This run uses the ASAP7 PDK with modified .lib files. The gates' delay, capacitance and power values were changed, so the results differ from those of the original ASAP7. The other PDK files (.lef, .gds, wire RC) are unchanged.

### config.mk
export PLATFORM = asap7
export DESIGN_NAME = axi2mem_tcdm_sched
export DESIGN_NICKNAME = d
export VERILOG_FILES = /design/src/rtl/axi2mem_sched_pkg.sv /design/src/rtl/axi2mem_lane_issue.sv /design/src/rtl/axi2mem_tcdm_sched.sv
export SDC_FILE = /design/constraint.sdc
export NUM_CORES = 1
export LEC_CHECK = 0
export BC_NLDM_LIB_FILES = /design/modified/asap7sc7p5t_AO_RVT_FF_nldm_211120.lib /design/modified/asap7sc7p5t_INVBUF_RVT_FF_nldm_220122.lib /design/modified/asap7sc7p5t_OA_RVT_FF_nldm_211120.lib /design/modified/asap7sc7p5t_SIMPLE_RVT_FF_nldm_211120.lib /design/modified/asap7sc7p5t_SEQ_RVT_FF_nldm_220123.lib
export CORE_MARGIN = 1
export CORE_UTILIZATION = 24
export CORNER = BC
export DETAILED_ROUTE_END_ITERATION = 12
export DONT_BUFFER_PORTS = 1
export REMOVE_ABC_BUFFERS = 1
export SYNTH_ARGS = -nofsm -noshare
export SYNTH_HDL_FRONTEND = slang
export SYNTH_HIERARCHICAL = 1
export SYNTH_MINIMUM_KEEP_SIZE = 0
export SYNTH_SLANG_ARGS = --single-unit
### constraint.sdc
# times in ps, capacitances in fF
create_clock -name clk_i -period 361 [get_ports clk_i]
set_input_delay 36.1 -clock clk_i [delete_from_list [all_inputs] [get_ports clk_i]]
set_output_delay 36.1 -clock clk_i [all_outputs]
set_load 0.5 [all_outputs]
### src/rtl/axi2mem_sched_pkg.sv
// Shared constants for the axi2mem TCDM sequencer: FSM encodings and lane geometry.
package axi2mem_sched_pkg;

  localparam int unsigned NB_LANES   = 2;
  localparam int unsigned BEAT_BYTES = 8;
  localparam int unsigned LANE_BYTES = 4;

  typedef logic [1:0] sched_state_t;

  localparam sched_state_t StIdle  = 2'd0;
  localparam sched_state_t StRead  = 2'd1;
  localparam sched_state_t StWrite = 2'd2;

endpackage

### src/rtl/axi2mem_lane_issue.sv
// One TCDM lane within a beat: holds req until granted, remembers completion,
// and captures the read tag {id, last} at grant time.
module axi2mem_lane_issue #(
  parameter int unsigned ID_WIDTH = 6
) (
  input  logic                clk,
  input  logic                rst,
  input  logic                issue_en,
  input  logic                gnt,
  input  logic                clear,
  input  logic                capture,
  input  logic [ID_WIDTH-1:0] id,
  input  logic                last,
  output logic                req,
  output logic                done,
  output logic [ID_WIDTH-1:0] tag_id,
  output logic                tag_last
);

  logic done_q;
  logic fire;

  assign req  = issue_en & ~done_q;
  assign fire = req & gnt;
  // Includes a grant landing this cycle so the beat can close without a bubble.
  assign done = done_q | fire;

  always_ff @(posedge clk) begin
    if (rst) begin
      done_q   <= 1'b0;
      tag_id   <= '0;
      tag_last <= 1'b0;
    end else begin
      done_q <= clear ? 1'b0 : done;
      if (capture && fire) begin
        tag_id   <= id;
        tag_last <= last;
      end
    end
  end

endmodule

### src/rtl/axi2mem_tcdm_sched.sv
// Read/write burst sequencer for the 2x32-bit TCDM datapath: round-robin command
// arbitration, beat-to-lane splitting, read credit throttling and write-buffer pops.
module axi2mem_tcdm_sched
  import axi2mem_sched_pkg::*;
#(
  parameter int unsigned ADDR_WIDTH = 32,
  parameter int unsigned ID_WIDTH   = 6,
  parameter int unsigned LEN_WIDTH  = 8,
  parameter int unsigned RD_CREDITS = 2
) (
  input  logic                    clk_i,
  input  logic                    rst_i,
  input  logic                    rd_cmd_valid_i,
  output logic                    rd_cmd_ready_o,
  input  logic [ADDR_WIDTH-1:0]   rd_cmd_addr_i,
  input  logic [LEN_WIDTH-1:0]    rd_cmd_len_i,
  input  logic [ID_WIDTH-1:0]     rd_cmd_id_i,
  input  logic                    wr_cmd_valid_i,
  output logic                    wr_cmd_ready_o,
  input  logic [ADDR_WIDTH-1:0]   wr_cmd_addr_i,
  input  logic [LEN_WIDTH-1:0]    wr_cmd_len_i,
  input  logic [ID_WIDTH-1:0]     wr_cmd_id_i,
  input  logic [1:0]              wr_data_valid_i,
  output logic [1:0]              wr_data_pop_o,
  output logic [1:0]              tcdm_req_o,
  output logic [2*ADDR_WIDTH-1:0] tcdm_add_o,
  output logic [1:0]              tcdm_wen_o,
  input  logic [1:0]              tcdm_gnt_i,
  input  logic [1:0]              tcdm_r_valid_i,
  output logic [ID_WIDTH-1:0]     rd_push_id_o,
  output logic                    rd_push_last_o,
  input  logic                    rd_credit_ret_i,
  output logic                    wr_done_o,
  output logic [ID_WIDTH-1:0]     wr_done_id_o,
  output logic                    busy_o
);

  localparam int unsigned CW = $clog2(RD_CREDITS + 1);

  sched_state_t          state_q, state_d;
  logic [ADDR_WIDTH-1:0] addr_q, addr_d;
  logic [LEN_WIDTH-1:0]  len_q, len_d, beat_q, beat_d;
  logic [ID_WIDTH-1:0]   id_q, id_d;
  logic [CW-1:0]         credits_q, credits_d;
  logic                  prio_q, prio_d;       // 0: read holds priority
  logic                  started_q, started_d; // current read beat already owns a credit

  logic                  in_idle, in_read, in_write;
  logic                  read_go, reserve, complete, last_beat;
  logic [ADDR_WIDTH-1:0] beat_addr;
  logic [NB_LANES-1:0]   issue_en, lane_req, lane_done, lane_tag_last;
  logic [ID_WIDTH-1:0]   lane_tag_id [NB_LANES];

  assign in_idle   = (state_q == StIdle);
  assign in_read   = (state_q == StRead);
  assign in_write  = (state_q == StWrite);
  assign busy_o    = ~in_idle;
  assign last_beat = (beat_q == len_q);
  assign beat_addr = addr_q + ADDR_WIDTH'(beat_q) * ADDR_WIDTH'(BEAT_BYTES);

  assign read_go  = in_read & (started_q | (credits_q != '0));
  assign reserve  = in_read & ~started_q & (credits_q != '0);
  assign issue_en = {NB_LANES{read_go}} | ({NB_LANES{in_write}} & wr_data_valid_i);
  assign complete = (in_read | in_write) & (&lane_done);

  assign rd_cmd_ready_o = in_idle & rd_cmd_valid_i & (~wr_cmd_valid_i | ~prio_q);
  assign wr_cmd_ready_o = in_idle & wr_cmd_valid_i & (~rd_cmd_valid_i | prio_q);

  for (genvar i = 0; i < NB_LANES; i++) begin : g_lane
    axi2mem_lane_issue #(
      .ID_WIDTH(ID_WIDTH)
    ) u_lane (
      .clk      (clk_i),
      .rst      (rst_i),
      .issue_en (issue_en[i]),
      .gnt      (tcdm_gnt_i[i]),
      .clear    (complete),
      .capture  (in_read),
      .id       (id_q),
      .last     (last_beat),
      .req      (lane_req[i]),
      .done     (lane_done[i]),
      .tag_id   (lane_tag_id[i]),
      .tag_last (lane_tag_last[i])
    );
  end

  always_comb begin
    state_d   = state_q;
    addr_d    = addr_q;
    len_d     = len_q;
    id_d      = id_q;
    beat_d    = beat_q;
    prio_d    = prio_q;
    started_d = started_q;
    if (in_idle) begin
      // Priority only rotates when both sides actually contended.
      if (rd_cmd_valid_i && wr_cmd_valid_i) prio_d = ~prio_q;
      if (rd_cmd_ready_o) begin
        state_d = StRead;
        addr_d  = {rd_cmd_addr_i[ADDR_WIDTH-1:3], 3'b000};
        len_d   = rd_cmd_len_i;
        id_d    = rd_cmd_id_i;
        beat_d  = '0;
      end else if (wr_cmd_ready_o) begin
        state_d = StWrite;
        addr_d  = {wr_cmd_addr_i[ADDR_WIDTH-1:3], 3'b000};
        len_d   = wr_cmd_len_i;
        id_d    = wr_cmd_id_i;
        beat_d  = '0;
      end
    end else if (complete) begin
      started_d = 1'b0;
      if (last_beat) begin
        state_d = StIdle;
        beat_d  = '0;
      end else begin
        beat_d = beat_q + LEN_WIDTH'(1);
      end
    end else begin
      started_d = started_q | reserve;
    end
  end

  always_comb begin
    credits_d = credits_q;
    if (reserve && !rd_credit_ret_i) begin
      credits_d = credits_q - CW'(1);
    end else if (!reserve && rd_credit_ret_i && (credits_q < CW'(RD_CREDITS))) begin
      credits_d = credits_q + CW'(1);
    end
  end

  always_ff @(posedge clk_i) begin
    if (rst_i) begin
      state_q   <= StIdle;
      addr_q    <= '0;
      len_q     <= '0;
      id_q      <= '0;
      beat_q    <= '0;
      credits_q <= CW'(RD_CREDITS);
      prio_q    <= 1'b0;
      started_q <= 1'b0;
    end else begin
      state_q   <= state_d;
      addr_q    <= addr_d;
      len_q     <= len_d;
      id_q      <= id_d;
      beat_q    <= beat_d;
      credits_q <= credits_d;
      prio_q    <= prio_d;
      started_q <= started_d;
    end
  end

  assign tcdm_req_o    = lane_req;
  assign tcdm_wen_o    = {NB_LANES{in_read}};
  assign wr_data_pop_o = {NB_LANES{in_write}} & lane_req & tcdm_gnt_i;
  assign wr_done_o     = in_write & complete & last_beat;
  assign wr_done_id_o  = wr_done_o ? id_q : '0;

  always_comb begin
    tcdm_add_o = '0;
    if (busy_o) begin
      tcdm_add_o[ADDR_WIDTH-1:0]            = beat_addr;
      tcdm_add_o[2*ADDR_WIDTH-1:ADDR_WIDTH] = beat_addr + ADDR_WIDTH'(LANE_BYTES);
    end
  end

  always_comb begin
    rd_push_id_o   = '0;
    rd_push_last_o = 1'b0;
    if (tcdm_r_valid_i[0]) begin
      rd_push_id_o   = lane_tag_id[0];
      rd_push_last_o = lane_tag_last[0];
    end else if (tcdm_r_valid_i[1]) begin
      rd_push_id_o   = lane_tag_id[1];
      rd_push_last_o = lane_tag_last[1];
    end
  end

endmodule

### asap7_excerpts/config.mk
# From asap7/config.mk (excerpt)
# A value set with ?= is a default, which the design's own settings replace.
export DONT_USE_CELLS          = *x1p*_ASAP7* *xp*_ASAP7*
export DONT_USE_CELLS          += SDF* ICG*
export IO_PLACER_H             ?= M4
export IO_PLACER_V             ?= M5
export PLACE_DENSITY ?= 0.60
export MIN_ROUTING_LAYER       ?= M2
export MIN_CLK_ROUTING_LAYER   ?= M4
export MAX_ROUTING_LAYER       ?= M7
### asap7_excerpts/tech.lef
# From asap7/lef/asap7_tech_1x_201209.lef (excerpt)
LAYER M2
  TYPE ROUTING ;
  DIRECTION HORIZONTAL ;
  WIDTH 0.018 ;
  PITCH 0.045 0.036 ;
END M2
LAYER M3
  TYPE ROUTING ;
  DIRECTION VERTICAL ;
  PITCH 0.036 ;
  WIDTH 0.018 ;
END M3
LAYER M4
  TYPE ROUTING ;
  DIRECTION HORIZONTAL ;
  PITCH 0.048 ;
  WIDTH 0.024 ;
END M4
LAYER M5
  TYPE ROUTING ;
  DIRECTION VERTICAL ;
  PITCH 0.048 ;
  WIDTH 0.024 ;
END M5
LAYER M6
  TYPE ROUTING ;
  DIRECTION HORIZONTAL ;
  PITCH 0.064 ;
  WIDTH 0.032 ;
END M6
LAYER M7
  TYPE ROUTING ;
  DIRECTION VERTICAL ;
  PITCH 0.064 ;
  WIDTH 0.032 ;
  TYPE ROUTING ;
  DIRECTION VERTICAL ;
END M7
# From asap7/lef/asap7sc7p5t_28_R_1x_220121a.lef (excerpt)
SITE asap7sc7p5t
  CLASS CORE ;
  SIZE 0.054 BY 0.270 ;
END asap7sc7p5t
### asap7_excerpts/setRC.tcl
# From asap7/setRC.tcl (excerpt)
# kohm/um and fF/um, for estimates until the routed wires are extracted.
set_layer_rc -layer M2 -resistance 4.62311E-02 -capacitance 1.84542E-01
set_layer_rc -layer M3 -resistance 3.63251E-02 -capacitance 1.53955E-01
set_layer_rc -layer M4 -resistance 2.03083E-02 -capacitance 1.89434E-01
set_layer_rc -layer M5 -resistance 1.93005E-02 -capacitance 1.71593E-01
set_layer_rc -layer M6 -resistance 1.18619E-02 -capacitance 1.76146E-01
set_layer_rc -layer M7 -resistance 1.25311E-02 -capacitance 1.47030E-01
set_wire_rc -signal -resistance 3.23151E-02 -capacitance 1.73323E-01
set_wire_rc -clock -resistance 5.13971E-02 -capacitance 1.44549E-01
### asap7_excerpts/modified/cells.lib
/* modified .lib (not the original values) */
/* Excerpt of the modified library that the flow read. Cells: for some kinds of gate, the type with
   the most instances after synthesis of run 1. Some cells of the worst setup path after synthesis
   of run 1 are included. Some of that path's arcs have their delay table, with only the index
   points near the path's slews and loads. Further tables are examples, with their first few index
   points only. Units and nominal conditions, the same in each file, are given once. Other cells,
   attributes and tables are omitted. */
/* /design/modified/asap7sc7p5t_AO_RVT_FF_nldm_211120.lib (modified) */
library (asap7sc7p5t_AO_RVT_FF_nldm_211120) {
  delay_model : table_lookup;
  capacitive_load_unit (1,ff);
  leakage_power_unit : "1pW";
  time_unit : "1ps";
  voltage_unit : "1V";
  nom_voltage : 0.77;
  lu_table_template (delay_template_7x7_x1) {
    variable_1 : input_net_transition;
    variable_2 : total_output_net_capacitance;
  }
  power_lut_template (power_template_7x7_x1) {
    variable_1 : input_transition_time;
    variable_2 : total_output_net_capacitance;
  }
  cell (AO21x1_ASAP7_75t_R) {
    area : 0.08748;
    leakage_power () {
      value : 41.8277;
    }
    pin (Y) {
      direction : output;
      function : "(A1 * A2) + (B)";
      timing () {
        related_pin : "A1";
        timing_sense : positive_unate;
        timing_type : combinational;
        cell_rise (delay_template_7x7_x1) {
          index_1 ("10, 20, 40");
          index_2 ("0.72, 1.44, 2.88, 5.76");
          values ( \
            "16.6089, 19.4739, 24.5904, 34.2624", \
            "18.4368, 21.3542, 26.5251, 36.2471", \
            "20.9687, 23.9227, 29.1568, 38.9796" \
          );
        }
      }
      internal_power () {
        related_pin : "B";
        when : "(!A1 * !A2)";
        rise_power (power_template_7x7_x1) {
          index_1 ("5, 10");
          index_2 ("0.72, 1.44, 2.88");
          values ( \
            "0.103387, 0.108251, 0.112469", \
            "0.0984231, 0.102425, 0.106791" \
          );
        }
      }
    }
    pin (A1) {
      direction : input;
      capacitance : 0.675809;
      rise_capacitance : 0.675809;
      fall_capacitance : 0.666641;
    }
    pin (A2) {
      direction : input;
      capacitance : 0.691249;
      rise_capacitance : 0.691249;
      fall_capacitance : 0.691061;
    }
    pin (B) {
      direction : input;
      capacitance : 0.691565;
      rise_capacitance : 0.683232;
      fall_capacitance : 0.691565;
    }
  }
}
/* /design/modified/asap7sc7p5t_INVBUF_RVT_FF_nldm_220122.lib (modified) */
library (asap7sc7p5t_INVBUF_RVT_FF_nldm_211120) {
  lu_table_template (delay_template_7x7_x1) {
    variable_1 : input_net_transition;
    variable_2 : total_output_net_capacitance;
  }
  cell (BUFx2_ASAP7_75t_R) {
    area : 0.0729;
    leakage_power () {
      value : 55.6663;
    }
    pin (Y) {
      direction : output;
      function : "A";
    }
    pin (A) {
      direction : input;
      capacitance : 0.594353;
      rise_capacitance : 0.594353;
      fall_capacitance : 0.594007;
    }
  }
  cell (BUFx3_ASAP7_75t_R) {
    area : 0.08748;
    pin (Y) {
      direction : output;
      function : "A";
      timing () {
        related_pin : "A";
        timing_sense : positive_unate;
        timing_type : combinational;
        cell_rise (delay_template_7x7_x1) {
          index_1 ("10, 20");
          index_2 ("5.76, 11.52");
          values ( \
            "20.844, 27.1064", \
            "24.0654, 30.277" \
          );
        }
      }
    }
    pin (A) {
      direction : input;
      capacitance : 0.714318;
      rise_capacitance : 0.714167;
      fall_capacitance : 0.714318;
    }
  }
  cell (INVx1_ASAP7_75t_R) {
    area : 0.04374;
    leakage_power () {
      value : 23.4837;
    }
    pin (Y) {
      direction : output;
      function : "!A";
    }
    pin (A) {
      direction : input;
      capacitance : 0.567484;
      rise_capacitance : 0.567453;
      fall_capacitance : 0.567484;
    }
  }
  cell (INVx2_ASAP7_75t_R) {
    area : 0.05832;
    pin (Y) {
      direction : output;
      function : "!A";
      timing () {
        related_pin : "A";
        timing_sense : negative_unate;
        timing_type : combinational;
        cell_rise (delay_template_7x7_x1) {
          index_1 ("20, 40");
          index_2 ("1.44, 2.88, 5.76");
          values ( \
            "10.1585, 13.8534, 19.4818", \
            "13.5029, 18.3899, 26.0269" \
          );
        }
      }
    }
    pin (A) {
      direction : input;
      capacitance : 1.09597;
      rise_capacitance : 1.09518;
      fall_capacitance : 1.09597;
    }
  }
}
/* /design/modified/asap7sc7p5t_OA_RVT_FF_nldm_211120.lib (modified) */
library (asap7sc7p5t_OA_RVT_FF_nldm_211120) {
  lu_table_template (delay_template_7x7_x1) {
    variable_1 : input_net_transition;
    variable_2 : total_output_net_capacitance;
  }
  power_lut_template (power_template_7x7_x1) {
    variable_1 : input_transition_time;
    variable_2 : total_output_net_capacitance;
  }
  cell (OA211x2_ASAP7_75t_R) {
    area : 0.11664;
    leakage_power () {
      value : 53.8363;
    }
    pin (Y) {
      direction : output;
      function : "(A1 * B * C) + (A2 * B * C)";
      internal_power () {
        related_pin : "C";
        when : "(!A1 * A2 * B)";
        rise_power (power_template_7x7_x1) {
          index_1 ("5, 10");
          index_2 ("1.44, 2.88");
          values ( \
            "0.171728, 0.176218", \
            "0.170136, 0.174473" \
          );
        }
      }
    }
    pin (A1) {
      direction : input;
      capacitance : 0.530343;
      rise_capacitance : 0.525906;
      fall_capacitance : 0.530343;
    }
    pin (A2) {
      direction : input;
      capacitance : 0.559011;
      rise_capacitance : 0.558666;
      fall_capacitance : 0.559011;
    }
    pin (B) {
      direction : input;
      capacitance : 0.428277;
      rise_capacitance : 0.428277;
      fall_capacitance : 0.421685;
    }
    pin (C) {
      direction : input;
      capacitance : 0.438316;
      rise_capacitance : 0.438316;
      fall_capacitance : 0.430359;
    }
  }
  cell (OAI21x1_ASAP7_75t_R) {
    area : 0.11664;
    pin (Y) {
      direction : output;
      function : "(!A1 * !A2) + (!B)";
      timing () {
        related_pin : "A1";
        timing_sense : negative_unate;
        timing_type : combinational;
        cell_fall (delay_template_7x7_x1) {
          index_1 ("10, 20, 40");
          index_2 ("1.44, 2.88, 5.76");
          values ( \
            "9.26974, 12.6821, 19.2621", \
            "10.7228, 14.6118, 21.4195", \
            "12.8971, 17.4568, 25.3126" \
          );
        }
      }
    }
    pin (A1) {
      direction : input;
      capacitance : 1.21443;
      rise_capacitance : 1.21443;
      fall_capacitance : 1.20042;
    }
    pin (A2) {
      direction : input;
      capacitance : 1.05734;
      rise_capacitance : 1.05606;
      fall_capacitance : 1.05734;
    }
    pin (B) {
      direction : input;
      capacitance : 1.35131;
      rise_capacitance : 1.3507;
      fall_capacitance : 1.35131;
    }
  }
}
/* /design/modified/asap7sc7p5t_SIMPLE_RVT_FF_nldm_211120.lib (modified) */
library (asap7sc7p5t_SIMPLE_RVT_FF_nldm_250407) {
  lu_table_template (delay_template_7x7) {
    variable_1 : input_net_transition;
    variable_2 : total_output_net_capacitance;
  }
  cell (AND2x4_ASAP7_75t_R) {
    area : 0.1458;
    pin (Y) {
      direction : output;
      function : "(A * B)";
      timing () {
        related_pin : "B";
        timing_sense : positive_unate;
        timing_type : combinational;
        cell_rise (delay_template_7x7) {
          index_1 ("5, 10, 20");
          index_2 ("2.88, 5.76");
          values ( \
            "21.0738, 24.8178", \
            "23.2595, 26.9976", \
            "27.1267, 30.8869" \
          );
        }
      }
    }
    pin (A) {
      direction : input;
      capacitance : 0.947764;
      rise_capacitance : 0.947764;
      fall_capacitance : 0.928771;
    }
    pin (B) {
      direction : input;
      capacitance : 0.913332;
      rise_capacitance : 0.911711;
      fall_capacitance : 0.913332;
    }
  }
  cell (AND3x1_ASAP7_75t_R) {
    area : 0.08748;
    cell_leakage_power : 37.3997;
    leakage_power () {
      value : 37.3997;
    }
    pin (Y) {
      direction : output;
      function : "(A * B * C)";
    }
    pin (A) {
      direction : input;
      capacitance : 0.54879;
      rise_capacitance : 0.548034;
      fall_capacitance : 0.54879;
    }
    pin (B) {
      direction : input;
      capacitance : 0.514455;
      rise_capacitance : 0.514455;
      fall_capacitance : 0.505072;
    }
    pin (C) {
      direction : input;
      capacitance : 0.54215;
      rise_capacitance : 0.54215;
      fall_capacitance : 0.532122;
    }
  }
  cell (MAJx2_ASAP7_75t_R) {
    area : 0.13122;
    cell_leakage_power : 103.259;
    leakage_power () {
      value : 103.259;
    }
    pin (Y) {
      direction : output;
      function : "(A * B) + (A * C) + (B * C)";
      timing () {
        related_pin : "A";
        timing_sense : positive_unate;
        timing_type : combinational;
        cell_rise (delay_template_7x7) {
          index_1 ("5, 10");
          index_2 ("1.44, 2.88, 5.76");
          values ( \
            "15.2387, 17.5963, 21.6295", \
            "16.5631, 18.9171, 22.9405" \
          );
        }
      }
    }
    pin (A) {
      direction : input;
      capacitance : 0.514869;
      rise_capacitance : 0.514869;
      fall_capacitance : 0.514631;
    }
    pin (B) {
      direction : input;
      capacitance : 0.975546;
      rise_capacitance : 0.966927;
      fall_capacitance : 0.975546;
    }
    pin (C) {
      direction : input;
      capacitance : 0.840107;
      rise_capacitance : 0.838118;
      fall_capacitance : 0.840107;
    }
  }
  cell (NAND2x1_ASAP7_75t_R) {
    area : 0.08748;
    cell_leakage_power : 39.4323;
    leakage_power () {
      value : 39.4323;
    }
    pin (Y) {
      direction : output;
      function : "(!A) + (!B)";
      timing () {
        related_pin : "A";
        timing_sense : negative_unate;
        timing_type : combinational;
        cell_rise (delay_template_7x7) {
          index_1 ("5, 10");
          index_2 ("0.72, 1.44, 2.88");
          values ( \
            "7.13454, 8.97662, 12.5574", \
            "8.64246, 10.4955, 14.1007" \
          );
        }
      }
    }
    pin (A) {
      direction : input;
      capacitance : 1.15451;
      rise_capacitance : 1.15451;
      fall_capacitance : 1.11848;
    }
    pin (B) {
      direction : input;
      capacitance : 1.15619;
      rise_capacitance : 1.15447;
      fall_capacitance : 1.15619;
    }
  }
  cell (NOR2x1_ASAP7_75t_R) {
    area : 0.08748;
    cell_leakage_power : 32.111;
    leakage_power () {
      value : 32.111;
    }
    pin (Y) {
      direction : output;
      function : "(!A * !B)";
      timing () {
        related_pin : "A";
        timing_sense : negative_unate;
        timing_type : combinational;
        cell_rise (delay_template_7x7) {
          index_1 ("5, 10");
          index_2 ("0.72, 1.44, 2.88");
          values ( \
            "7.41358, 9.47765, 13.5147", \
            "8.74522, 10.8752, 14.9324" \
          );
        }
      }
    }
    pin (A) {
      direction : input;
      capacitance : 1.23107;
      rise_capacitance : 1.18961;
      fall_capacitance : 1.23107;
    }
    pin (B) {
      direction : input;
      capacitance : 1.24773;
      rise_capacitance : 1.24773;
      fall_capacitance : 1.24552;
    }
  }
  cell (OR3x1_ASAP7_75t_R) {
    area : 0.08748;
    cell_leakage_power : 48.7805;
    leakage_power () {
      value : 48.7805;
    }
    pin (Y) {
      direction : output;
      function : "(A) + (B) + (C)";
    }
    pin (A) {
      direction : input;
      capacitance : 0.653695;
      rise_capacitance : 0.653695;
      fall_capacitance : 0.652467;
    }
    pin (B) {
      direction : input;
      capacitance : 0.613187;
      rise_capacitance : 0.60146;
      fall_capacitance : 0.613187;
    }
    pin (C) {
      direction : input;
      capacitance : 0.646268;
      rise_capacitance : 0.633163;
      fall_capacitance : 0.646268;
    }
  }
  cell (OR5x1_ASAP7_75t_R) {
    area : 0.11664;
    pin (Y) {
      direction : output;
      function : "(A) + (B) + (C) + (D) + (E)";
      timing () {
        related_pin : "E";
        timing_sense : positive_unate;
        timing_type : combinational;
        cell_fall (delay_template_7x7) {
          index_1 ("20, 40, 80");
          index_2 ("1.44, 2.88");
          values ( \
            "47.319, 53.9178", \
            "50.3814, 56.987", \
            "54.3619, 61.1657" \
          );
        }
      }
    }
    pin (A) {
      direction : input;
      capacitance : 0.56734;
      rise_capacitance : 0.56734;
      fall_capacitance : 0.565436;
    }
    pin (B) {
      direction : input;
      capacitance : 0.522478;
      rise_capacitance : 0.511084;
      fall_capacitance : 0.522478;
    }
    pin (C) {
      direction : input;
      capacitance : 0.520474;
      rise_capacitance : 0.508527;
      fall_capacitance : 0.520474;
    }
    pin (D) {
      direction : input;
      capacitance : 0.52088;
      rise_capacitance : 0.508005;
      fall_capacitance : 0.52088;
    }
    pin (E) {
      direction : input;
      capacitance : 0.561649;
      rise_capacitance : 0.547954;
      fall_capacitance : 0.561649;
    }
  }
  cell (TIELOx1_ASAP7_75t_R) {
    area : 0.04374;
    cell_leakage_power : 0.901114;
    leakage_power () {
      value : 0.901114;
    }
    pin (L) {
      direction : output;
      function : "0";
    }
  }
  cell (XNOR2x2_ASAP7_75t_R) {
    area : 0.16038;
    cell_leakage_power : 112.686;
    leakage_power () {
      value : 112.686;
    }
    pin (Y) {
      direction : output;
      function : "(A * B) + (!A * !B)";
    }
    pin (A) {
      direction : input;
      capacitance : 1.00648;
      rise_capacitance : 1.00052;
      fall_capacitance : 1.00648;
    }
    pin (B) {
      direction : input;
      capacitance : 0.943336;
      rise_capacitance : 0.943336;
      fall_capacitance : 0.853942;
    }
  }
  cell (XOR2x2_ASAP7_75t_R) {
    area : 0.16038;
    pin (Y) {
      direction : output;
      function : "(A * !B) + (!A * B)";
      timing () {
        related_pin : "B";
        timing_sense : non_unate;
        timing_type : combinational;
        cell_rise (delay_template_7x7) {
          index_1 ("20, 40");
          index_2 ("1.44, 2.88");
          values ( \
            "42.812, 46.7733", \
            "49.4995, 53.4431" \
          );
        }
      }
    }
    pin (A) {
      direction : input;
      capacitance : 0.926118;
      rise_capacitance : 0.854409;
      fall_capacitance : 0.926118;
    }
    pin (B) {
      direction : input;
      capacitance : 1.00602;
      rise_capacitance : 1.00602;
      fall_capacitance : 0.999936;
    }
  }
}
/* /design/modified/asap7sc7p5t_SEQ_RVT_FF_nldm_220123.lib (modified) */
library (asap7sc7p5t_SEQ_RVT_FF_nldm_220123) {
  lu_table_template (delay_template_7x7) {
    variable_1 : input_net_transition;
    variable_2 : total_output_net_capacitance;
  }
  power_lut_template (passive_power_template_7x1) {
    variable_1 : input_transition_time;
  }
  cell (DFFHQNx1_ASAP7_75t_R) {
    area : 0.2916;
    leakage_power () {
      value : 137.135;
    }
    pin (QN) {
      direction : output;
      function : "IQN";
      timing () {
        related_pin : "CLK";
        timing_sense : non_unate;
        timing_type : rising_edge;
        cell_fall (delay_template_7x7) {
          index_1 ("5, 10");
          index_2 ("2.88, 5.76");
          values ( \
            "34.915, 42.3574", \
            "36.1998, 43.6414" \
          );
        }
      }
    }
    pin (CLK) {
      direction : input;
      capacitance : 0.579431;
      rise_capacitance : 0.574368;
      fall_capacitance : 0.579431;
      internal_power () {
        when : "(!D * !QN)";
        fall_power (passive_power_template_7x1) {
          index_1 ("5, 10, 20");
          values ( \
            "0.649645, 0.644401, 0.639734" \
          );
        }
      }
    }
    pin (D) {
      direction : input;
      capacitance : 0.689698;
      rise_capacitance : 0.689698;
      fall_capacitance : 0.687374;
    }
    ff (IQN,IQNN) {
      clocked_on : "CLK";
      next_state : "!D";
    }
  }
}
The following results are with the modified .lib, not the original.
### Cells and area after synthesis of run 1, for the excerpt's cell types

Instances and area:

| cell type | count | area of all instances (µm²) |
|---|---|---|
| DFFHQNx1 | 73 | 21.287 |
| BUFx2 | 71 | 5.176 |
| AO21x1 | 69 | 6.036 |
| AND3x1 | 67 | 5.861 |
| OA211x2 | 61 | 7.115 |
| NAND2x1 | 57 | 4.986 |
| INVx1 | 57 | 2.493 |
| XNOR2x2 | 17 | 2.726 |
| NOR2x1 | 15 | 1.312 |
| XOR2x2 | 11 | 1.764 |
| OR3x1 | 11 | 0.962 |
| OAI21x1 | 10 | 1.166 |
| AND2x4 | 6 | 0.875 |
| OR5x1 | 5 | 0.583 |
| BUFx3 | 5 | 0.437 |
| MAJx2 | 4 | 0.525 |
| INVx2 | 2 | 0.117 |
| TIELOx1 | 1 | 0.044 |
| other types (25) | 122 | 14.857 |
| total | 664 | 78.324 |

### Worst setup path after synthesis of run 1, arc by arc

Ideal clock, no wire load.

| start of the path | value |
|---|---|
| kind | register to register |
| clock arrival at the launching flip-flop | 0.0 ps |

Arcs:

| cell type | timing arc | transitions | slew at the input (ps) | output load (fF) | cell delay (ps) |
|---|---|---|---|---|---|
| DFFHQNx1 | CLK to QN | rise to fall | 0.0 | 4.19 | 37.0 |
| INVx2 | A to Y | fall to rise | 25.9 | 2.84 | 15.1 |
| AND2x2 | A to Y | rise to rise | 18.1 | 3.03 | 29.7 |
| AO21x1 | A2 to Y | rise to rise | 19.8 | 1.68 | 23.8 |
| AO21x1 | A1 to Y | rise to rise | 17.0 | 2.16 | 23.4 |
| AND4x1 | C to Y | rise to rise | 20.2 | 0.71 | 35.1 |
| BUFx3 | A to Y | rise to rise | 15.7 | 6.18 | 23.1 |
| OAI21x1 | A1 to Y | rise to fall | 18.4 | 5.01 | 19.3 |
| OR5x1 | E to Y | fall to fall | 31.6 | 1.51 | 49.4 |
| XOR2x2 | B to Y | fall to rise | 20.2 | 0.91 | 41.4 |
| AND2x4 | B to Y | rise to rise | 11.4 | 0.69 | 21.0 |

| end of the path | value |
|---|---|
| arrival | 318.3 ps |
| required time | 348.2 ps |
| slack | 29.9 ps |

The following results are with the modified .lib, not the original.
==> key figures, run 1 <==
Status
  • Status: completed

Clock network
  • H-tree depth: 3
  • Reg clk slew, reported paths: 27 ps
  • CTS Sinks: 73
  • CTS Buf Count: 9
  • Maximum clock insertion buffer count: 2
  • Clk Tree Root Cell: BUFx4
  • Worst-Skew Late Latency: 60 ps
  • TritonCTS clock tree: built

Layout
  • Area grow syn2layout: 1.81%
  • Final net count: 721
  • Fraction of layout cells with a size suffix above 1: 0.342
  • Commonest non-fill, non-tap cells in the layout: AO21x1 (69), DFFHQNx1 (69), AND3x1 (67), OA211x2 (61), INVx1 (57)
  • Filler-free cell count of the finished design: 754
  • # diodes: 0

Timing
  • Final hold viol count: 0
  • F_max: 2880 MHz
  • Hold slack final: 5.56 ps
  • Fin Clk Skew: 4.92 ps
  • Final Max Slew Viols: 0
  • Final setup violation count: 0
  • Tightest Pin Transition: 134 ps
  • Fin crit period: 348 ps
  • Slew margin rel.: 0.582
  • Post-route clock period utilization: 0.963

Floorplanning
  • Placeable Area: 321 sq um
  • Initial Util: 0.244
  • Die H: 20.1 microns
  • Die W: 20.1 microns
  • Die ar.: 403 sq um
  • Row count: 66
  • Top Ports: 190

Critical path
  • Critical Path RT: 325 ps
  • CP max stage cell: DFFHQNx2
  • Worst Path Buf+Inv: 2
  • CP Launch Type: flop
  • CP Capture Type: output pin
  • CP max stage delay: 47 ps
  • Family with the most delay on the worst path: adder cells
  • Worst r2r path cells: 9
  • Crit path depth: 9
  • CP Cell Sequence: INVx2 > FAx1 > MAJx2 > MAJx2 > OA21x2 > OA21x2 > BUFx6f > OR3x1 > AND3x2
  • Crit path max fanout: 7
  • Crit path DAT: 312 ps
  • Critical setup path kind: flop to output pin

Place
  • Routability Congestion: 0.544
  • DP Cell Count: 721
  • HPWL Detailed: 1.40 mm
  • I/O Buffers: 0

Global routing
  • Congestion Overflow GR: 0
  • Largest net degree at the start of global routing: 48
  • Vias in the first global route: 4,907
  • Overall routing resource usage: 0.0533
  • Global-route wire length before repair: 2.67 mm

Logic synthesis
  • Simple-gate share of the synthesized area: 0.267
  • XOR/XNOR Fraction of Synth Area: 0.0685
  • Yosys top cell area share: 0.272
  • Main area contributors after synthesis: DFFHQNx1 (27%), OA211x2 (9.1%), AO21x1 (7.7%), AND3x1 (7.5%), BUFx2 (6.6%)
  • Cell variety after synth: 43
  • Synth warnings: 34
  • Largest family of logic cells by synthesized area: simple AND/OR/NAND/NOR gates
  • Main synth FF type: DFFHQNx1
  • Mean post-synth cell area: 0.118 sq um
  • Syn Inst Count: 664
  • Top cell type by total area after synthesis: DFFHQNx1
  • Compound-Gate Fraction of Synth Area: 0.250
  • Synth async-reset ratio: 0
  • Post-synthesis register bit count: 73
  • Sequential element share of the synthesized area: 0.272
  • Synthesized area: 78.3 sq um
  • Adder-Cell Fraction of Synth Area: 0.00931

Route
  • # DRC: 0
  • Wire length per cell: 2.43 microns
  • DRT Pass-1 Iters: 3
  • Starting DRT DRC Count: 138
  • Via count: 5,539
  • Antenna-violating nets left: 0
  • Vias/cell: 7.35
  • Routed WL: 1.83 mm

Worst hold path
  • Hold Path Cell Cnt: 2
  • Hold/Removal Path Class: input pin to flop

Pwr
  • Power per cell area: 11,600 nW/um^2
  • Worst vdd ir: 3.76 mV
  • Leak: 34.4 nW
  • Power Total: 0.923 mW

Flow run
  • Max-Cap Viols: 0
## flip-flops by register name, summed over array words and instances, names as in the netlist
| name | flops |
|---|---|
| g_lane.u_lane/tag_id | 12 |
| started_q | 1 |
| len_q | 8 |
| g_lane.u_lane/tag_last | 2 |
| addr_q | 29 |
| g_lane.u_lane/done_q | 2 |
| prio_q | 1 |
| beat_q | 8 |
| credits_q | 2 |
| id_q | 6 |
| state_q | 2 |
## per-layer routing
metal  up-vias  track usage  routed length [microns]
M4         129       0.0235                      180
M1        2138            -                        -
M7           -            0                        0
M2        2936        0.122                      768
M6           0            0                        0
M3         336       0.0992                      812
M5           0       0.0168                       73
## logic make-up after synthesis
family / after synthesis
AND/OR/NAND/NOR: 224
XOR/XNOR: 33
AO/OA/AOI/OAI: 179
flip-flops: 73
other: 1
adder cells (fa/ha/maj): 5
buffers and inverters: 149
## metrics by stage
step	setup WS [ps]	instance area, sq um	util	setup TNS, ps
after global placement	33.9	75.7	0.235	0
after global routing	-0.582	79.7	0.248	-1.16
after detailed placement	30.6	75.7	0.235	0
after CTS	1.48	79.0	0.246	0
after floorplan	18.7	70.7	-	0
final	13.3	79.7	0.248	0
## cell type report
type,count,area [sq um]
Multi-Input combinational cell,441,46.7
Clock inverter,6,1.17
Tie cell,5,0.219
Tap cell,132,3.85
Clock buffer,10,1.36
Timing Repair Buffer,28,2.51
Fill cell,1416,242
Sequential cell,73,21.3
Inverter,59,2.62
## power by group
group	total, mW	switching (mW)	leakage [nW]	internal, mW
sequential	0.370	0.0481	10.9	0.321
combinational	0.318	0.162	22.5	0.156
clock	0.235	0.131	1.03	0.104
## synth_stat cells (all sizes together) (4+ instances only)
library cell,number
BUF,90
XOR2,11
OR3,17
OA211,61
OA21,13
AOI21,5
OR5,5
INV,59
AND3,72
XNOR2,22
AO22,8
OAI21,10
MAJ,4
AND4,6
AOI211,7
NOR2,16
OR4,8
AO21,69
AND2,32
NAND2,57
OR2,9
DFFHQN,73
## final timing paths
| kind | startpoint | end | slack (ps) |
|---|---|---|---|
| setup reg to reg | state_q[1]$_SDFFE_PP0P_ | beat_q[6]$_SDFFE_PP0P_ | 29 |
| hold / removal | wr_cmd_len_i[4] | len_q[4]$_SDFFE_PP0P_ | 6 |
| hold reg to reg | g_lane[1].u_lane/tag_id[0]$_SDFFE_PP0P_ | g_lane[1].u_lane/tag_id[0]$_SDFFE_PP0P_ | 52 |
| setup / recovery | beat_q[1]$_SDFFE_PP0P_ | tcdm_add_o[63] | 13 |
## timing repair
action | 4_1_cts | 5_1_grt
endpoints found under the setup margin | 18 | 36
hold buffers | 4 | 0
endpoints found under the hold margin | 4 | 0
setup buffers | 5 | 8
pin swaps | 3 | 2
gates resized for setup | 0 | 5
Note: power is estimated with default switching activity, not from simulation.
==> run 2, diff against run 1 <==
Clock period 361 ps to 400 ps, I/O delays scaled along.
The following results are with the modified .lib, not the original.
==> run 2 against run 1 <==
Against the previous run: count of clock-buffer cells in the layout up 2; total power is 5.4% lower; sequential share of layout area rose by 0.18 points; sequential power decreased by 8.9%.
==> key figures, run 2 (synthesis results as in run 1) <==
Place
  • Routability Congestion: 0.549 (+0.88%)
  • Post-Place Worst Slack: 56.4 ps (+25.8 ps)
  • I/O Buffers: 0 (unchanged)
  • HPWL Detailed: 1.39 mm (-1.1%)

Layout
  • Multi-input logic area: 46.7 sq um (unchanged)
  • Number of flip-flops in the largest register: 29 (unchanged)
  • Largest reg by FF count: addr_q
  • Final net count: 705 (-2.2%)
  • Layout fillers: 1,371 (-3.2%)
  • Largest regs: addr_q (29), g_lane.u_lane/tag_id (12)
  • Commonest non-fill, non-tap cells in the layout: DFFHQNx1 (73), AO21x1 (69), AND3x1 (67), OA211x2 (61), INVx1 (57)
  • # diodes: 0 (unchanged)
  • Area grow syn2layout: 0.837%
  • Fraction of layout cells with a size suffix above 1: 0.318 (-0.0240)
  • Sequential standard cell area: 21.3 sq um (-0.27%)
  • Most common cell after layout, fill and taps aside: DFFHQNx1

Critical path
  • Worst r2r path cells: 10 (+1)
  • CP Cell Sequence: NOR2x1 > FAx1 > MAJx2 > MAJx2 > OA21x2 > OA21x2 > XOR2x2 > AND2x2
  • Crit path DAT: 344 ps (+33 ps)
  • CP max stage delay: 54 ps (+7 ps)
  • Critical Path RT: 360 ps (+35 ps)
  • CP Capture Type: output pin
  • CP Launch Type: flop
  • Reg2reg start: credits_q[0]$_SDFFE_PP0P_
  • Family with the most delay on the worst path: compound AO/OA/AOI/OAI gates
  • Crit path max fanout: 16 (+9)
  • R2r setup slk: 54 ps (+25 ps)
  • CP max stage cell: XOR2x2
  • CP startpoint: beat_q[0]$_SDFFE_PP0P_
  • Critical setup path kind: flop to output pin
  • Worst R2R End: beat_q[6]$_SDFFE_PP0P_
  • Worst Path Buf+Inv: 0 (-2)

Timing
  • Final setup violation count: 0 (unchanged)
  • Final Max Slew Viols: 0 (unchanged)
  • Post-route clock period utilization: 0.961
  • F_max: 2600 MHz
  • Tightest Pin Transition: 133 ps (-1.36 ps)
  • Fin Clk Skew: 5.27 ps (+0.354 ps)
  • Final hold viol count: 0 (unchanged)
  • Fin crit period: 384 ps
  • Slew margin rel.: 0.586 (+0.00426)
  • TNS Setup: 0 ps (unchanged)
  • Worst setup margin: 15.8 ps (+2.43 ps)
  • RSZ-0062 raised after global routing: false

Clock network
  • CTS Sinks: 73 (unchanged)
  • Clk Tree Root Cell: BUFx4
  • CTS Buf Count: 9 (unchanged)
  • Reg clk slew, reported paths: 25 ps (-2 ps)
  • CTS resizes: 0 (unchanged)
  • Worst-Skew Late Latency: 61 ps (about the same)
  • Post-CTS Hold Buffers: 3 (-1)
  • TritonCTS clock tree: built
  • Post-CTS Setup Inserts: 0 (-5)
  • Maximum clock insertion buffer count: 2 (unchanged)
  • H-tree depth: 3 (unchanged)

Global routing
  • Congestion Overflow GR: 0 (unchanged)
  • Overall routing resource usage: 0.0535 (+0.000179)
  • Vias in the first global route: 4,856 (-1.0%)
  • Global-route wire length before repair: 2.70 mm (+1.3%)
  • Largest net degree at the start of global routing: 48 (unchanged)

Pwr
  • Internal cell power: 0.559 mW (-3.9%)
  • Power per cell area: 11,000 nW/um^2 (-4.5%)
  • Logic pwr share: 0.318 (-0.026)
  • Worst vdd ir: 2.60 mV (-31%)
  • Seq pwr share: 0.386 (-0.015)
  • Leak: 33.2 nW (-3.4%)
  • Clock share of power: 0.296 (+0.041)
  • Sw Pwr: 0.314 mW (-8.0%)
  • Switch share: 0.360 (-0.0102)

Status
  • Status: completed

Floorplanning
  • Top Ports: 190 (unchanged)
  • Die W: 20.1 microns (unchanged)
  • Die ar.: 403 sq um (unchanged)
  • Initial Util: 0.244 (unchanged)
  • Row count: 66 (unchanged)
  • Placeable Area: 321 sq um (unchanged)
  • Die H: 20.1 microns (unchanged)

Route
  • Wire length per cell: 2.48 microns (+1.8%)
  • Via count: 5,435 (-1.9%)
  • Starting DRT DRC Count: 109 (-21%)
  • # DRC: 0 (unchanged)
  • DRT Pass-1 Iters: 3 (unchanged)
  • Routed WL: 1.83 mm (-0.33%)
  • Vias/cell: 7.36 (+0.25%)
  • Antenna-violating nets left: 0 (unchanged)

Flow run
  • Max-Cap Viols: 0 (unchanged)

Worst hold path
  • Hold Crit Start: rst_i
  • Hold/Removal Path Class: input pin to flop
  • Hold Path Cell Cnt: 2 (unchanged)
  • Hold Path Sink: g_lane[0].u_lane/tag_id[3]$_SDFFE_PP0P_
==> run 2: final cells by class <==
class / count / area share
clock buffers: 12 / 0.0242
clock inverters: 4 / 0.0166
inverters: 59 / 0.0330
multi-input cells: 441 / 0.591
flip-flops and latches: 73 / 0.270
well taps: 132 / 0.0487
tie cells: 5 / 0.00277
repair buffers: 12 / 0.0142
==> run 2: power groups by stage <==
stage | clock (mW) | sequential [mW] | combinational, mW
6_report | 0.258 | 0.337 | 0.277
5_1_grt | 0.272 | 0.340 | 0.294
4_1_cts | 0.263 | 0.337 | 0.281
3_5_place_dp | 0 | 0.346 | 0.279
2_1_floorplan | 0 | 0.341 | 0.247
3_3_place_gp | 0 | 0.346 | 0.278
==> run 2: worst max-delay path by stage <==
stage	depth (start not counted)	slack, ps	to
6_report	8	16	tcdm_add_o[11]
5_1_grt	8	4	tcdm_add_o[43]
4_1_cts	8	16	tcdm_add_o[11]
3_5_place_dp	10	56	beat_q[6]$_SDFFE_PP0P_
3_3_place_gp	10	58	beat_q[6]$_SDFFE_PP0P_
2_1_floorplan	9	58	beat_q[6]$_SDFFE_PP0P_
==> run 2: stage by stage <==
stage	hold slack (ps)	area, sq um	total power [mW]	util	instances
finish	4.57	79.0	0.873	0.246	738
global route	2.39	79.0	0.907	0.246	738
CTS	3.09	79.0	0.881	0.246	738
detailed placement	39.4	75.5	0.626	0.235	719
global placement	39.4	75.5	0.625	0.235	719
floorplan	38.0	70.7	0.588	-	578
==> run 2: layer usage <==
| metal | global-route usage | vias to the layer above | routed length, microns |
|---|---|---|---|
| M1 | - | 2107 | - |
| M3 | 0.0975 | 330 | 806 |
| M6 | 0 | 0 | 0 |
| M2 | 0.124 | 2872 | 762 |
| M7 | 0 | - | 0 |
| M5 | 0.0180 | 0 | 83 |
| M4 | 0.0238 | 126 | 176 |
==> run 3, diff against run 2 <==
Settings changed: CELL_PAD_IN_SITES_DETAIL_PLACEMENT set to 1, CELL_PAD_IN_SITES_GLOBAL_PLACEMENT set to 1, PLACE_DENSITY_LB_ADDON set to 0.1.
The following results are with the modified .lib, not the original.
==> run 3 against run 2 <==
Against the previous run: clock skew shrank 1.3 ps; critical path depth is the same; sequential power is essentially flat; hold slack gained 1.4 ps; sequential share of layout area grew 0.50 points; total power shrank 5.3%; fmax grew 1.0%; worst setup slack gained 3.8 ps; via count shrank 1.4%; first-iteration DRC count shrank 36%; largest power group unchanged.
==> key figures, run 3 (synthesis results as in run 1) <==
Route
  • # DRC: 0 (unchanged)
  • Routed wl M4: 135 microns (-23%)
  • Vias/cell: 7.26 (-1.4%)
  • DRT M2 WL: 875 microns (+15%)
  • Wire length per cell: 2.75 microns (+11%)
  • DRT Pass-1 Iters: 4 (+1)
  • Antenna-violating nets left: 0 (unchanged)
  • Via count: 5,361 (-1.4%)
  • WL M3: 927 microns (+15%)
  • Routed WL: 2.03 mm (+11%)
  • Starting DRT DRC Count: 70 (-36%)

Clock network
  • CTS Sinks: 73 (unchanged)
  • Worst-Skew Late Latency: 59 ps (-2 ps)
  • CTS resizes: 0 (unchanged)
  • Clk Tree Root Cell: BUFx4
  • Post-CTS Hold Buffers: 3 (unchanged)
  • Post-CTS Setup Inserts: 0 (unchanged)
  • TritonCTS clock tree: built
  • Reg clk slew, reported paths: 24 ps (about the same)
  • H-tree depth: 3 (unchanged)
  • CTS Buf Count: 9 (unchanged)
  • Maximum clock insertion buffer count: 2 (unchanged)

Floorplanning
  • Initial Util: 0.244 (unchanged)
  • Die ar.: 403 sq um (unchanged)
  • Die W: 20.1 microns (unchanged)
  • Top Ports: 190 (unchanged)
  • Row count: 66 (unchanged)
  • Die H: 20.1 microns (unchanged)
  • Placeable Area: 321 sq um (unchanged)

Timing
  • Final setup violation count: 0 (unchanged)
  • Post-route clock period utilization: 0.951 (-0.00954)
  • Fin Clk Skew: 3.99 ps (-1.28 ps)
  • Slew margin rel.: 0.367 (-0.218)
  • TNS Setup: 0 ps (unchanged)
  • Hold slack final: 5.95 ps (+1.38 ps)
  • Final Max Slew Viols: 0 (unchanged)
  • RSZ-0062 raised after global routing: false
  • Final hold viol count: 0 (unchanged)
  • F_max: 2630 MHz (+1.0%)
  • Tightest Pin Transition: 202 ps (+69.9 ps)
  • Fin crit period: 380 ps (-3.81 ps)

Layout
  • Number of flip-flops in the largest register: 29 (unchanged)
  • Most common cell after layout, fill and taps aside: DFFHQNx1
  • Fraction of layout cells with a size suffix above 1: 0.317 (-0.00165)
  • Final net count: 705 (unchanged)
  • Commonest non-fill, non-tap cells in the layout: DFFHQNx1 (73), AO21x1 (69), AND3x1 (67), OA211x2 (61), INVx1 (58)
  • # diodes: 0 (unchanged)
  • Largest reg by FF count: addr_q
  • Largest regs: addr_q (29), g_lane.u_lane/tag_id (12)
  • Area grow syn2layout: -0.987%

Critical path
  • CP Cell Sequence: INVx1 > FAx1 > MAJx2 > MAJx2 > OA21x2 > OA21x2 > XOR2x2 > AND2x2
  • Crit path DAT: 340 ps (-4 ps)
  • Worst Path Buf+Inv: 1 (+1)
  • Critical Path RT: 360 ps (about the same)
  • CP max stage delay: 53 ps (about the same)
  • Family with the most delay on the worst path: adder cells
  • CP Capture Type: output pin
  • CP max stage cell: XOR2x2
  • Critical setup path kind: flop to output pin
  • CP Launch Type: flop
  • Crit path max fanout: 16 (unchanged)

Pwr
  • Power per cell area: 10,700 nW/um^2 (-3.6%)
  • Leak: 32.8 nW (-1.4%)
  • Worst vdd ir: 1.59 mV (-39%)

Place
  • I/O Buffers: 0 (unchanged)
  • HPWL Detailed: 1.51 mm (+8.7%)
  • Routability Congestion: 0.514 (-6.3%)

Global routing
  • Congestion Overflow GR: 0 (unchanged)
  • Overall routing resource usage: 0.0605 (+0.00698)
  • Global-route wire length before repair: 3.00 mm (+11%)
  • Largest net degree at the start of global routing: 48 (unchanged)
  • Vias in the first global route: 5,194 (+7.0%)

Status
  • Status: completed

Worst hold path
  • Hold/Removal Path Class: input pin to flop

Flow run
  • Max-Cap Viols: 0 (unchanged)
[run 3: cell count changes in the layout (fill, tap and decap cells not counted)]
cell,delta
CKINVDCx6p67,-1
BUFx24,-1
INVx4,+3
BUFx3,+1
INVx3,+1
BUFx6f,-1
CKINVDCx8,-1
INVx1,+1
CKINVDCx5p33,-2
[run 3: final timing paths]
kind | end | cells after the start | slack, ps | start
worst max-delay path | tcdm_add_o[11] | 8 | 20 | beat_q[1]$_SDFFE_PP0P_
worst min-delay path | g_lane[1].u_lane/tag_id[3]$_SDFFE_PP0P_ | 2 | 6 | rst_i
worst min register to register | g_lane[1].u_lane/tag_id[3]$_SDFFE_PP0P_ | 2 | 51 | g_lane[1].u_lane/tag_id[3]$_SDFFE_PP0P_
worst max register to register | beat_q[6]$_SDFFE_PP0P_ | 10 | 53 | credits_q[0]$_SDFFE_PP0P_
[run 3: cell type report]
class                   instances  area, sq um
flip-flops and latches         73         21.3
inverters                      59         2.61
fillers                      1656          244
clock inverters                 5        0.379
multi-input cells             441         46.7
repair buffers                 12         1.06
clock buffers                  11         1.47
well taps                     132         3.85
tie cells                       5        0.219
[run 3: metrics by stage]
stage	utilization	cells	cell area [sq um]	worst slack [ps]	power [mW]
finish	0.241	738	77.6	19.6	0.826
global placement	0.235	719	75.5	54.5	0.626
global route	0.241	738	77.6	3.01	0.864
floorplan	-	578	70.7	57.7	0.588
CTS	0.241	738	77.6	12.6	0.839
detailed placement	0.235	719	75.5	51.6	0.629
[run 3: layer usage]
| metal | vias up | global-route usage | share of wire |
|---|---|---|---|
| M4 | 124 | 0.0215 | 0.067 |
| M2 | 2908 | 0.136 | 0.43 |
| M1 | 2106 | - | - |
| M3 | 223 | 0.117 | 0.46 |
| M6 | 0 | 0 | 0 |
| M5 | 0 | 0.0210 | 0.043 |
| M7 | - | 0 | 0 |
[run 3: worst register-to-register path, stage by stage, from the launching register on]
cell	delay, ps
DFFHQNx1	42
AND2x2	31
AOI211x1	24
AO21x1	30
AO21x1	29
AO21x1	24
OA211x2	31
OAI21x1	27
OR5x1	39
XOR2x2	41
AND2x4	22
[run 3: power by group]
part           switching [mW]  internal [mW]  leakage, nW
Combinational           0.141          0.137         21.1
Clock                   0.117         0.0951        0.974
Sequential             0.0474          0.290         10.7
